$ cat config.mk
export PLATFORM = ihp-sg13g2
export DESIGN_NAME = v7_peak_detector
export DESIGN_NICKNAME = d
export VERILOG_FILES = /design/src/rtl/v7_peak_detector.sv
export SDC_FILE = /design/constraint.sdc
export NUM_CORES = 1
export LEC_CHECK = 0
export BUFFER_PORTS_ARGS = -buffer_cell sg13g2_buf_2
export CAP_MARGIN = 20
export CORE_AREA = 20 20 210 213
export CTS_BUF_LIST = sg13g2_buf_8 sg13g2_buf_16
export DETAILED_ROUTE_END_ITERATION = 8
export DIE_AREA = 0 0 230 233
export GPL_ROUTABILITY_DRIVEN = 0
export PLACE_DENSITY = 0.93
export SLEW_MARGIN = 25
export SYNTH_ARGS = -nofsm -noshare
export SYNTH_HDL_FRONTEND = slang
export SYNTH_SLANG_ARGS = --single-unit
export TNS_END_PERCENT = 100
$ cat constraint.sdc
create_clock -name clk -period 3.4 [get_ports clk]
set_input_delay 0.34 -clock clk [delete_from_list [all_inputs] [get_ports clk]]
set_output_delay 0.34 -clock clk [all_outputs]
set_load 0.02 [all_outputs]
$ cat src/rtl/v7_peak_detector.sv
// Peak detector after the trapezoidal shaper: finds pulses above threshold
// and emits one amplitude/time/width record per pulse over valid/ready.
module v7_peak_detector #(
  parameter int SIZE_FILTER_DATA = 16,
  parameter int THRESHOLD        = 100,
  parameter int DEAD_TIME        = 4,
  parameter int MAX_WIDTH        = 16,
  parameter int TS_WIDTH         = 32
) (
  input  logic                               clk,
  input  logic                               reset,
  input  logic signed [SIZE_FILTER_DATA-1:0] input_data,
  input  logic                               peak_ready,
  output logic                               peak_valid,
  output logic signed [SIZE_FILTER_DATA-1:0] peak_amplitude,
  output logic        [TS_WIDTH-1:0]         peak_time,
  output logic        [7:0]                  peak_width,
  output logic                               peak_pileup,
  output logic        [15:0]                 drop_count,
  output logic                               overflow
);

  localparam int W = SIZE_FILTER_DATA;
  localparam logic signed [W-1:0] THR = W'(THRESHOLD);
  localparam logic [7:0] MW = 8'(MAX_WIDTH);
  localparam int DW = (DEAD_TIME > 1) ? $clog2(DEAD_TIME) : 1;
  localparam logic [DW-1:0] DLAST =
    (DEAD_TIME > 0) ? DW'(DEAD_TIME - 1) : '0;

  typedef enum logic [2:0] {
    IDLE, ARMED, WAIT_LOW, REPORT, DEAD
  } state_e;

  state_e state_q, state_d;

  logic [TS_WIDTH-1:0] ts_cnt_q, ts_q;
  logic signed [W-1:0] s_q;
  logic signed [W-1:0] max_q, max_d;
  logic [TS_WIDTH-1:0] tmax_q, tmax_d;
  logic [7:0]          width_q, width_d, width_inc;
  logic                pile_q, pile_d;
  logic [DW-1:0]       dead_q, dead_d;
  logic                above;

  logic                load_d, drop_d, ld_q;
  logic signed [W-1:0] rec_amp_q;
  logic [TS_WIDTH-1:0] rec_t_q;
  logic [7:0]          rec_w_q;
  logic                rec_p_q;

  logic                vld_q;
  logic signed [W-1:0] amp_q;
  logic [TS_WIDTH-1:0] time_q;
  logic [7:0]          wid_q;
  logic                pil_q;
  logic [15:0]         drop_q;
  logic                ovf_q;

  assign above     = s_q > THR;
  assign width_inc = width_q + 8'd1;

  // Free-running timestamp and single input register stage
  always_ff @(posedge clk or negedge reset) begin
    if (!reset) begin
      ts_cnt_q <= '0;
      ts_q     <= '0;
      s_q      <= '0;
    end else begin
      ts_cnt_q <= ts_cnt_q + 1'b1;
      ts_q     <= ts_cnt_q;
      s_q      <= input_data;
    end
  end

  // FSM state and pulse accumulator registers
  always_ff @(posedge clk or negedge reset) begin
    if (!reset) begin
      state_q <= IDLE;
      max_q   <= '0;
      tmax_q  <= '0;
      width_q <= '0;
      pile_q  <= 1'b0;
      dead_q  <= '0;
    end else begin
      state_q <= state_d;
      max_q   <= max_d;
      tmax_q  <= tmax_d;
      width_q <= width_d;
      pile_q  <= pile_d;
      dead_q  <= dead_d;
    end
  end

  // Next state and accumulator update from the registered sample
  always_comb begin
    state_d = state_q;
    max_d   = max_q;
    tmax_d  = tmax_q;
    width_d = width_q;
    pile_d  = pile_q;
    dead_d  = dead_q;
    unique case (state_q)
      IDLE: begin
        if (above) begin
          max_d   = s_q;
          tmax_d  = ts_q;
          width_d = 8'd1;
          pile_d  = 1'b0;
          state_d = ARMED;
          if (MW == 8'd1) begin
            pile_d  = 1'b1;
            state_d = WAIT_LOW;
          end
        end
      end
      ARMED: begin
        if (above) begin
          width_d = width_inc;
          if (s_q > max_q) begin
            max_d  = s_q;
            tmax_d = ts_q;
          end
          if (width_inc == MW) begin
            pile_d  = 1'b1;
            state_d = WAIT_LOW;
          end
        end else begin
          state_d = REPORT;
        end
      end
      WAIT_LOW: begin
        if (!above) state_d = REPORT;
      end
      REPORT: begin
        dead_d  = '0;
        state_d = (DEAD_TIME == 0) ? IDLE : DEAD;
      end
      DEAD: begin
        if (dead_q == DLAST) state_d = IDLE;
        else dead_d = dead_q + 1'b1;
      end
      default: state_d = IDLE;
    endcase
  end

  // Report decision: load if slot is empty or being drained now
  always_comb begin
    load_d = 1'b0;
    drop_d = 1'b0;
    if (state_q == REPORT) begin
      if (!vld_q || peak_ready) load_d = 1'b1;
      else drop_d = 1'b1;
    end
  end

  // Staging register decouples the record from the next pulse
  always_ff @(posedge clk or negedge reset) begin
    if (!reset) begin
      ld_q      <= 1'b0;
      rec_amp_q <= '0;
      rec_t_q   <= '0;
      rec_w_q   <= '0;
      rec_p_q   <= 1'b0;
    end else begin
      ld_q <= load_d;
      if (load_d) begin
        rec_amp_q <= max_q;
        rec_t_q   <= tmax_q;
        rec_w_q   <= width_q;
        rec_p_q   <= pile_q;
      end
    end
  end

  // Output slot: held until accepted, reload wins over drain
  always_ff @(posedge clk or negedge reset) begin
    if (!reset) begin
      vld_q  <= 1'b0;
      amp_q  <= '0;
      time_q <= '0;
      wid_q  <= '0;
      pil_q  <= 1'b0;
    end else if (ld_q) begin
      vld_q  <= 1'b1;
      amp_q  <= rec_amp_q;
      time_q <= rec_t_q;
      wid_q  <= rec_w_q;
      pil_q  <= rec_p_q;
    end else if (vld_q && peak_ready) begin
      vld_q <= 1'b0;
    end
  end

  // Saturating drop counter with sticky overflow flag
  always_ff @(posedge clk or negedge reset) begin
    if (!reset) begin
      drop_q <= '0;
      ovf_q  <= 1'b0;
    end else if (drop_d) begin
      ovf_q <= 1'b1;
      if (drop_q != 16'hFFFF) drop_q <= drop_q + 16'd1;
    end
  end

  assign peak_valid     = vld_q;
  assign peak_amplitude = amp_q;
  assign peak_time      = time_q;
  assign peak_width     = wid_q;
  assign peak_pileup    = pil_q;
  assign drop_count     = drop_q;
  assign overflow       = ovf_q;

endmodule
==> impl_metrics.tcl, run 1 <==
set metrics [dict create \
    status "completed" \
    n_fill_cell 1351 \
    crit_type "register to register" \
    skew_ps 11.42 \
    tap-cell-count 0 \
    synthCells 1140 \
    synth_seq_cells 275 \
    arrival_ps 2470 \
    ant_nets 0 \
    yosysSeqAreaShare 0.5900 \
    hold_ws_ps 117.2 \
    worst_ep_required_time_ps 3580 \
    cts_hold_buf 0 \
    via_per_inst 7.262 \
    preCtsSetupSlack_ps 1224 \
    pin_count 94 \
    post-cts-setup-buffers 0 \
    syn_to_final_growth_pct 12.59 \
    die_h_um 233 \
    ir_drop_mv 7.903 \
    dieArea_sq_um 53590 \
    synth_fp_nets 1159 \
    clk_pin_slew_worst_paths_ps 30 \
    grt_use_total 0.1031 \
    report.final.hold_viol_count 0 \
    most-common-layout-cells "275 x dfrbpq_1, 177 x nand2_1, 144 x buf_1" \
    yosysUniqueCellTypes 32 \
    clock_path_buffers 3 \
    p_int_mw 7.916 \
    drive_gt1_frac 0.1108 \
    pwr-share-clk 0.280 \
    worst-path-max-fanout 8 \
    avgSynthCellArea_sq_um 20.03 \
    p_sw_mw 2.385 \
    cts_sinks 275 \
    die_w_um 230 \
    slew_viol_final 0 \
    drtIter0Drc 646 \
    grt_pass1_vias 9203 \
    rrSetupSlack_ps 1110 \
    start_kind "register" \
    powerDensity_nw_per_um2 400.7 \
    htreeDepth 3 \
    overflow 0 \
    cts_tree "built" \
    wire_per_inst_um 31.97 \
    rows 50 \
    max_slew_margin 0.8051 \
    worst_pin_slew_ps 488.6 \
    syn_area_sq_um 22830 \
    root_buffer "buf_8" \
    clock_latency_ps 310 \
    route.metal4.wl_mm 3.207 \
    grt_pass1_wl_mm 65.33 \
    setup_tns_ps 0 \
    wl_metal3_mm 17.56 \
    grt_max_degree 9 \
    initial_core_util 0.6372 \
    n_antenna_cell 0 \
    drt-metal2-wl_mm 21.64 \
    hold_class "primary input to register" \
    worst_slack_ps 1110 \
    finalSetupViolations 0 \
    p_comb_frac 0.187 \
    coreArea_sq_um 35830 \
    vias 9637 \
    ys.flop_type "dfrbpq_1" \
    antenna_found_initial 0 \
    top_layer "Metal5" \
    swShare 0.2315 \
    drc 0 \
    post-route-min-period_ps 2290 \
    maxCapViolCount 0 \
    final_util 0.7175 \
    pwr-share-seq 0.533 \
    io_buffers 93 \
    post-route-period-util 0.6737 \
    cts_resized 0 \
    routed_wl_mm 42.43 \
    cts_buffers 44 \
    yosysWarnings 1 \
    drv_fanout 0 \
    final_common_cell "dfrbpq_1" \
    hpwl_mm 30.15 \
    nets 1342 \
    rsz0062_at_grt "false" \
    first_pass_iters 5 \
    fmax_mhz 436.6 \
    p_leak_nw 853.8 \
    setup.worst_path.end_class "register" \
]
==> through the flow <==
stage	std cells	area (sq um)	total power [mW]
CTS	1327	25710	10.28
detailed placement	1277	23640	7.373
finish	1327	25710	10.30
global placement	1277	23640	7.270
global route	1327	25710	10.62
floorplan	1140	22830	6.859
==> synthesized netlist by cell type, drive strengths merged, types with 5 or more instances <==
master	count	share of area
a21o	7	0.0039
a21oi	9	0.0036
a221oi	50	0.032
a22oi	10	0.0048
and2	9	0.0036
and4	6	0.0038
buf	100	0.048
dfrbpq	275	0.59
inv	23	0.0055
mux2	117	0.093
nand2	178	0.057
nand2b	15	0.0060
nand3	66	0.026
nand4	8	0.0038
nor2	20	0.0065
nor2b	10	0.0040
nor3	62	0.025
nor4	5	0.0024
o21ai	105	0.042
xnor2	34	0.022
xor2	20	0.013
==> worst max-delay path, cell delays in order, from the launching register on <==
cell	delay, ps
dfrbpq_1	250
xor2_1	110
nor3_1	160
and3_1	310
and4_1	240
nand2_2	110
buf_1	160
buf_1	160
buf_1	160
buf_1	180
a221oi_1	220
o21ai_1	90
==> per-layer routing <==
metal | GRT usage | vias to the layer above
Metal1 | - | 4577
Metal2 | 0.2666 | 4494
Metal3 | 0.1517 | 561
Metal4 | 0.005649 | 5
Metal5 | 0 | -
==> kinds of logic (layout without fill, tap and decap cells) <==
group / after synthesis / count (layout) / share of synthesized area
buf+inv: 123 / 310 / 0.05300
compound gates: 181 / 181 / 0.08572
mux: 117 / 117 / 0.09297
xor+xnor: 54 / 54 / 0.03433
flops: 275 / 275 / 0.5900
simple gates: 390 / 390 / 0.1440
==> flip-flops by register name (all words and copies together), names as in the netlist, 2 cells and up <==
register and flops:
dead_q 2, drop_count 16, max_q 16, peak_amplitude 16, peak_time 32, peak_width 8, rec_amp_q 16, rec_t_q 32
rec_w_q 8, s_q 16, state_q 3, tmax_q 32, ts_cnt_q 32, ts_q 32, width_q 8
==> power by group through the flow <==
stage | Combinational (mW) | Clock, mW | Sequential (mW)
CTS | 1.90 | 2.89 | 5.49
floorplan | 1.42 | 0 | 5.43
global route | 2.08 | 3.00 | 5.54
global placement | 1.79 | 0 | 5.48
finish | 1.92 | 2.89 | 5.49
detailed placement | 1.86 | 0 | 5.51
==> final timing paths <==
kind / startpoint / endpoint / depth (start not counted)
worst min register to register: ts_cnt_q[28] / ts_q[28] / 0
worst max-delay path: max_q[9] / tmax_q[2] / 11
min in group asynchronous: reset / ts_q[0] / 2
max in group asynchronous: reset / rec_t_q[22] / 5
worst min-delay path: input_data[3] / s_q[3] / 1
worst max register to register: max_q[9] / tmax_q[2] / 11
==> layout make-up <==
type	instances	area, sq um	share of cell area
flip-flops and latches	275	13470	0.5240
multi-input cells	742	8152	0.3171
clock buffers	50	2072	0.08059
repair buffers	237	1889	0.07347
inverters	23	125.2	0.004869
Note: power is estimated with default switching activity, not from simulation.
==> run 2: changes to the inputs <==
Settings changed: ABC_AREA from default to 1, CORE_AREA 20 20 210 213 to 20 20 214 217, DIE_AREA 0 0 230 233 to 0 0 234 237, PLACE_DENSITY 0.93 to 0.83.
Clock period 3.4 ns to 2 ns, I/O delays scaled along.
==> impl_metrics.tcl, run 2 <==
set metrics [dict create \
    synthTopCellsByArea "dfrbpq_1 70%, mux2_1 6.0%, a21oi_1 3.7%" \
    htreeDepth 3 \
    clk_pin_slew_worst_paths_ps 30 \
    synth_common_cells "275 x dfrbpq_1, 103 x inv_1, 91 x nor2_1" \
    powerDensity_nw_per_um2 778.0 \
    hold_ws_ps 140.5 \
    drc 0 \
    antenna_found_initial 0 \
    drt-metal2-wl_mm 16.62 \
    yosys.area.top_type "dfrbpq_1" \
    hold_class "primary input to register" \
    grt_max_degree 9 \
    rows 51 \
    initial_core_util 0.5168 \
    slew_viol_final 0 \
    p_leak_nw 1066 \
    p_int_mw 14.21 \
    setup.worst_path.end_class "register" \
    yosysWarnings 1 \
    first_pass_iters 4 \
    cts_tree "built" \
    cts_buffers 44 \
    dpl.cell_count 1073 \
    p_sw_mw 3.831 \
    final_cells 1153 \
    start_kind "register" \
    root_buffer "buf_8" \
    tap-cell-count 0 \
    yosysSeqAreaShare 0.6990 \
    post-route-period-util 0.9482 \
    pwr-share-clk 0.270 \
    skew_ps 6.045 \
    syn_to_final_growth_pct 20.32 \
    synth_seq_cells 275 \
    grt_pass1_wl_mm 45.60 \
    fmax_mhz 527.3 \
    preCtsSetupSlack_ps -78.42 \
    yosysTopAreaCellShare 0.6990 \
    status "completed" \
    wl_metal3_mm 11.86 \
    via_per_inst 5.926 \
    worst_slack_ps 103.5 \
    post-route-min-period_ps 1896 \
    setup_tns_ps 0 \
    drtIter0Drc 238 \
    crit_type "register to register" \
    nets 1168 \
    n_antenna_cell 0 \
    overflow 0 \
    rsz0062_at_grt "true" \
    vias 6833 \
    grt_pass1_vias 7021 \
    maxCapViolCount 0 \
    synth_fp_nets 927 \
    avgSynthCellArea_sq_um 21.23 \
    drv_fanout 0 \
    yosysUniqueCellTypes 25 \
    clock_path_buffers 3 \
    die_w_um 234 \
    worst-path-max-fanout 3 \
    wire_per_inst_um 25.05 \
    syn_area_sq_um 19270 \
    synthCells 908 \
    arrival_ps 2080 \
    swShare 0.2123 \
    finalSetupViolations 0 \
    final_common_cell "dfrbpq_1" \
    p_comb_frac 0.179 \
    pwr-share-seq 0.551 \
    io_buffers 93 \
    worst_ep_required_time_ps 2180 \
    dieArea_sq_um 55460 \
    synth.most_common_cell "dfrbpq_1" \
    most-common-layout-cells "273 x dfrbpq_1, 109 x buf_2, 101 x inv_1" \
    clock_latency_ps 300 \
    drive_gt1_frac 0.1535 \
    ant_nets 0 \
    worst_pin_slew_ps 229.9 \
    hpwl_mm 20.89 \
    ir_drop_mv 13.02 \
    report.final.hold_viol_count 0 \
    route.metal4.wl_um 410 \
    max_slew_margin 0.9083 \
    cts_sinks 275 \
    pin_count 94 \
    grt_use_total 0.06791 \
    routed_wl_mm 28.89 \
    ys.flop_type "dfrbpq_1" \
    coreArea_sq_um 37290 \
    die_h_um 237 \
    total_power_mw 18.04 \
]
run 2: changes by cell type after synthesis, moves of 20 or more:
cell and delta:
nor2_1 +72, xnor2_1 -20, buf_2 -23, a221oi_1 -49, o21ai_1 -47, nand2_1 -87, mux2_1 -53, a21oi_1 +69
nand3_1 -52, inv_1 +80, nor3_1 -41, buf_1 -25
run 2: power by group through the flow:
| stage | clock [mW] | combinational (mW) | sequential (mW) |
|---|---|---|---|
| finish | 4.87 | 3.23 | 9.94 |
| global route | 5.09 | 3.59 | 10.1 |
| CTS | 4.91 | 3.25 | 9.96 |
| detailed placement | 0 | 3.20 | 10.0 |
| global placement | 0 | 3.08 | 9.96 |
| floorplan | 0 | 1.76 | 10.2 |
run 2: critical path, stage by stage, from the launching register on:
cell and delay, ps:
dfrbpq_2 190, nand2_2 70, nor3_2 90, nand4_1 170
nor3_2 110, nand4_1 150, nor3_2 110, nand4_1 120
buf_2 110, nor3_2 80, nand4_1 150, buf_1 110
buf_1 90, o21ai_1 100, nor2b_1 110
run 2: metal layers:
metal	global-route usage	vias up	share of wire
Metal4	0.0004805	0	0.014
Metal2	0.1798	3056	0.58
Metal5	0	-	0
Metal1	-	3690	-
Metal3	0.1008	87	0.41
run 2: final timing paths:
kind                             start  cells past startpoint  slack, ps       endpoint
setup / recovery           ts_cnt_q[1]                     14        100   ts_cnt_q[27]
hold / removal              peak_ready                      3        140     peak_valid
setup reg to reg           ts_cnt_q[1]                     14        100   ts_cnt_q[27]
hold reg to reg            ts_cnt_q[3]                      0        200        ts_q[3]
max in group asynchronous        reset                      4       1160  peak_time[24]
min in group asynchronous        reset                      1        190    peak_pileup
run 2: final cells by class:
type	instances	area, sq um
clock buffer	50	2072
fill	1698	14100
inverter	103	564.3
multi-input combinational	499	5030
sequential	275	13480
timing repair buffer	226	2047
run 2: through the flow:
step | area, sq um | util
after floorplan | 19280 | -
after global placement | 20710 | 0.5553
after detailed placement | 20710 | 0.5553
after CTS | 23070 | 0.6185
after global routing | 23190 | 0.6218
final | 23190 | 0.6218
run 2: cells by family (layout without fill, tap and decap cells):
group,Yosys count,in the layout,share of synthesized area
muxes,64,64,0.06025
DFF,275,275,0.6990
xor gates and xnor gates,27,27,0.02034
AOI/OAI and AO/OA,141,141,0.06722
and+or+nand+nor,267,267,0.1124
buffers and inverters,134,379,0.04076
run 2: timing repair:
action | in CTS | in global routing
pin swaps | 2 | 5
setup endpoints to repair | 3 | 33
hold buffers | 16 | 0
gates resized for setup | 0 | 13
hold endpoints to repair | 16 | 0
setup buffers | 3 | 11
==> run 3: changes to the inputs <==
Settings changed: CORE_AREA 20 20 214 217 to 20 20 198 201, DIE_AREA 0 0 234 237 to 0 0 218 221, PLACE_DENSITY 0.83 to default, PLACE_DENSITY_LB_ADDON from default to 0.08.
Clock period 2 ns to 2.2 ns, I/O delays scaled along.
==> impl_metrics.tcl, run 3 (synthesis gave the netlist of run 2 again) <==
set metrics [dict create \
    routed_wl_mm 27.04 \
    rows 47 \
    crit_end "ts_cnt_q[30]" \
    dieArea_sq_um 48180 \
    r2r_end "ts_cnt_q[30]" \
    drc 0 \
    top_layer "Metal4" \
    placed_area_sq_um 20670 \
    post-route-min-period_ps 2108 \
    n_antenna_cell 0 \
    worst-path-max-fanout 7 \
    start_kind "register" \
    p_comb_frac 0.175 \
    nets 1163 \
    final_common_cell "dfrbpq_1" \
    via_per_inst 5.633 \
    p_leak_nw 714.1 \
    coreArea_sq_um 31550 \
    finalSetupViolations 0 \
    cts_sinks 275 \
    max_slew_margin 0.8588 \
    preCtsSetupSlack_ps -77.01 \
    crit_type "register to register" \
    wire_per_inst_um 23.55 \
    cts_tree "built" \
    min_from "peak_ready" \
    drt-metal2-wl_mm 14.68 \
    worst_slack_ps 91.96 \
    antenna_found_initial 0 \
    pin_count 94 \
    p_sw_mw 3.370 \
    grt_use_total 0.07359 \
    grt_pass1_vias 6902 \
    drv_fanout 0 \
    clk_pin_slew_worst_paths_ps 30 \
    worst_ep_required_time_ps 2380 \
    pwr-share-clk 0.270 \
    cts_buffers 44 \
    tap-cell-count 0 \
    drtIter0Drc 192 \
    route.metal4.wl_um 255 \
    first_pass_iters 4 \
    report.final.hold_viol_count 0 \
    final_util 0.7325 \
    rsz0062_at_grt "true" \
    drive_gt1_frac 0.1437 \
    reg2reg_from "ts_cnt_q[0]" \
    final_cells 1148 \
    p_int_mw 12.88 \
    grt_pass1_wl_mm 42.70 \
    ir_drop_mv 9.258 \
    rr_worst_depth 14 \
    root_buffer "buf_8" \
    slew_viol_final 0 \
    hpwl_mm 19.53 \
    htreeDepth 3 \
    most-common-layout-cells "273 x dfrbpq_1, 103 x inv_1, 101 x buf_2" \
    skew_ps 5.470 \
    overflow 0 \
    initial_core_util 0.6108 \
    pwr-share-seq 0.555 \
    clock_latency_ps 300 \
    clock_path_buffers 3 \
    die_h_um 221 \
    arrival_ps 2290 \
    fin_area_sq_um 23110 \
    die_w_um 218 \
    grt_max_degree 9 \
    total_power_mw 16.25 \
    dpl.cell_count 1070 \
    syn_to_final_growth_pct 19.92 \
    fmax_mhz 474.4 \
    io_buffers 93 \
    ant_nets 0 \
    swShare 0.2073 \
    wl_metal3_mm 12.10 \
    status "completed" \
    powerDensity_nw_per_um2 703.2 \
    hold_class "primary input to register" \
    setup.worst_path.end_class "register" \
    maxCapViolCount 0 \
    post-route-period-util 0.9582 \
    worst_pin_slew_ps 354.1 \
    rrSetupSlack_ps 90 \
    vias 6467 \
    crit_path_start "ts_cnt_q[0]" \
]
run 3: changes by cell type in the layout (fill, tap and decap cells not counted):
cell | previous run | this run
a21oi_1 | 78 | 77
a21oi_2 | 0 | 1
buf_1 | 96 | 100
buf_2 | 109 | 101
buf_8 | 12 | 11
inv_1 | 101 | 103
inv_2 | 2 | 0
nor2b_1 | 18 | 19
nor2b_2 | 2 | 1
nor3_1 | 18 | 19
nor3_2 | 6 | 5
run 3: final cells by class:
type                    instances  area (sq um)
inverters                     103         560.7
fillers                      1253          8441
multi-input cells             499          5024
clock buffers                  50          2072
repair buffers                221          1980
flip-flops and latches        275         13480
run 3: through the flow:
step	hold WS, ps	TNS, ps
after floorplan	191.1	-82.40
after global placement	195.4	0
after detailed placement	200.2	-185.9
after CTS	1.238	0
after global routing	122.9	-337.2
final	148.5	0
run 3: layer usage:
metal / vias up / GRT usage
Metal4: 0 / 0
Metal2: 2758 / 0.1781
Metal1: 3666 / -
Metal5: - / 0
Metal3: 43 / 0.1226
run 3: worst max-delay path, cell delays in order (launching register included):
cell and delay (ps):
dfrbpq_2 190, nand2_2 70, nor3_2 110, nand4_1 150, nor3_2 170, nand4_1 210
nor3_2 150, nand4_1 200, nor3_2 140, nand4_1 180, nor3_2 130, buf_8 110
nand3_1 90, nand2_1 50, nand2_1 40
run 3: what timing repair did:
action | in CTS | in global routing
pin swaps | 2 | 11
setup buffers | 2 | 11
hold buffers | 14 | 2
endpoints found under the setup margin | 3 | 10
gates resized for setup | 0 | 2
endpoints found under the hold margin | 14 | 2
run 3: power by group through the flow:
stage | Clock (mW) | Combinational [mW] | Sequential [mW]
after floorplan | 0 | 1.60 | 9.25
after global placement | 0 | 2.79 | 9.06
after detailed placement | 0 | 2.85 | 9.08
after CTS | 4.44 | 2.89 | 9.04
after global routing | 4.60 | 3.16 | 9.14
final | 4.39 | 2.84 | 9.02
run 3: worst min path at each step:
stage | slack, ps | cells after the start | to
global route | 120 | 3 | peak_valid
global placement | 200 | 0 | ts_q[3]
CTS | 1 | 1 | s_q[12]
detailed placement | 200 | 0 | ts_q[3]
floorplan | 190 | 0 | ts_q[28]
finish | 150 | 3 | peak_valid
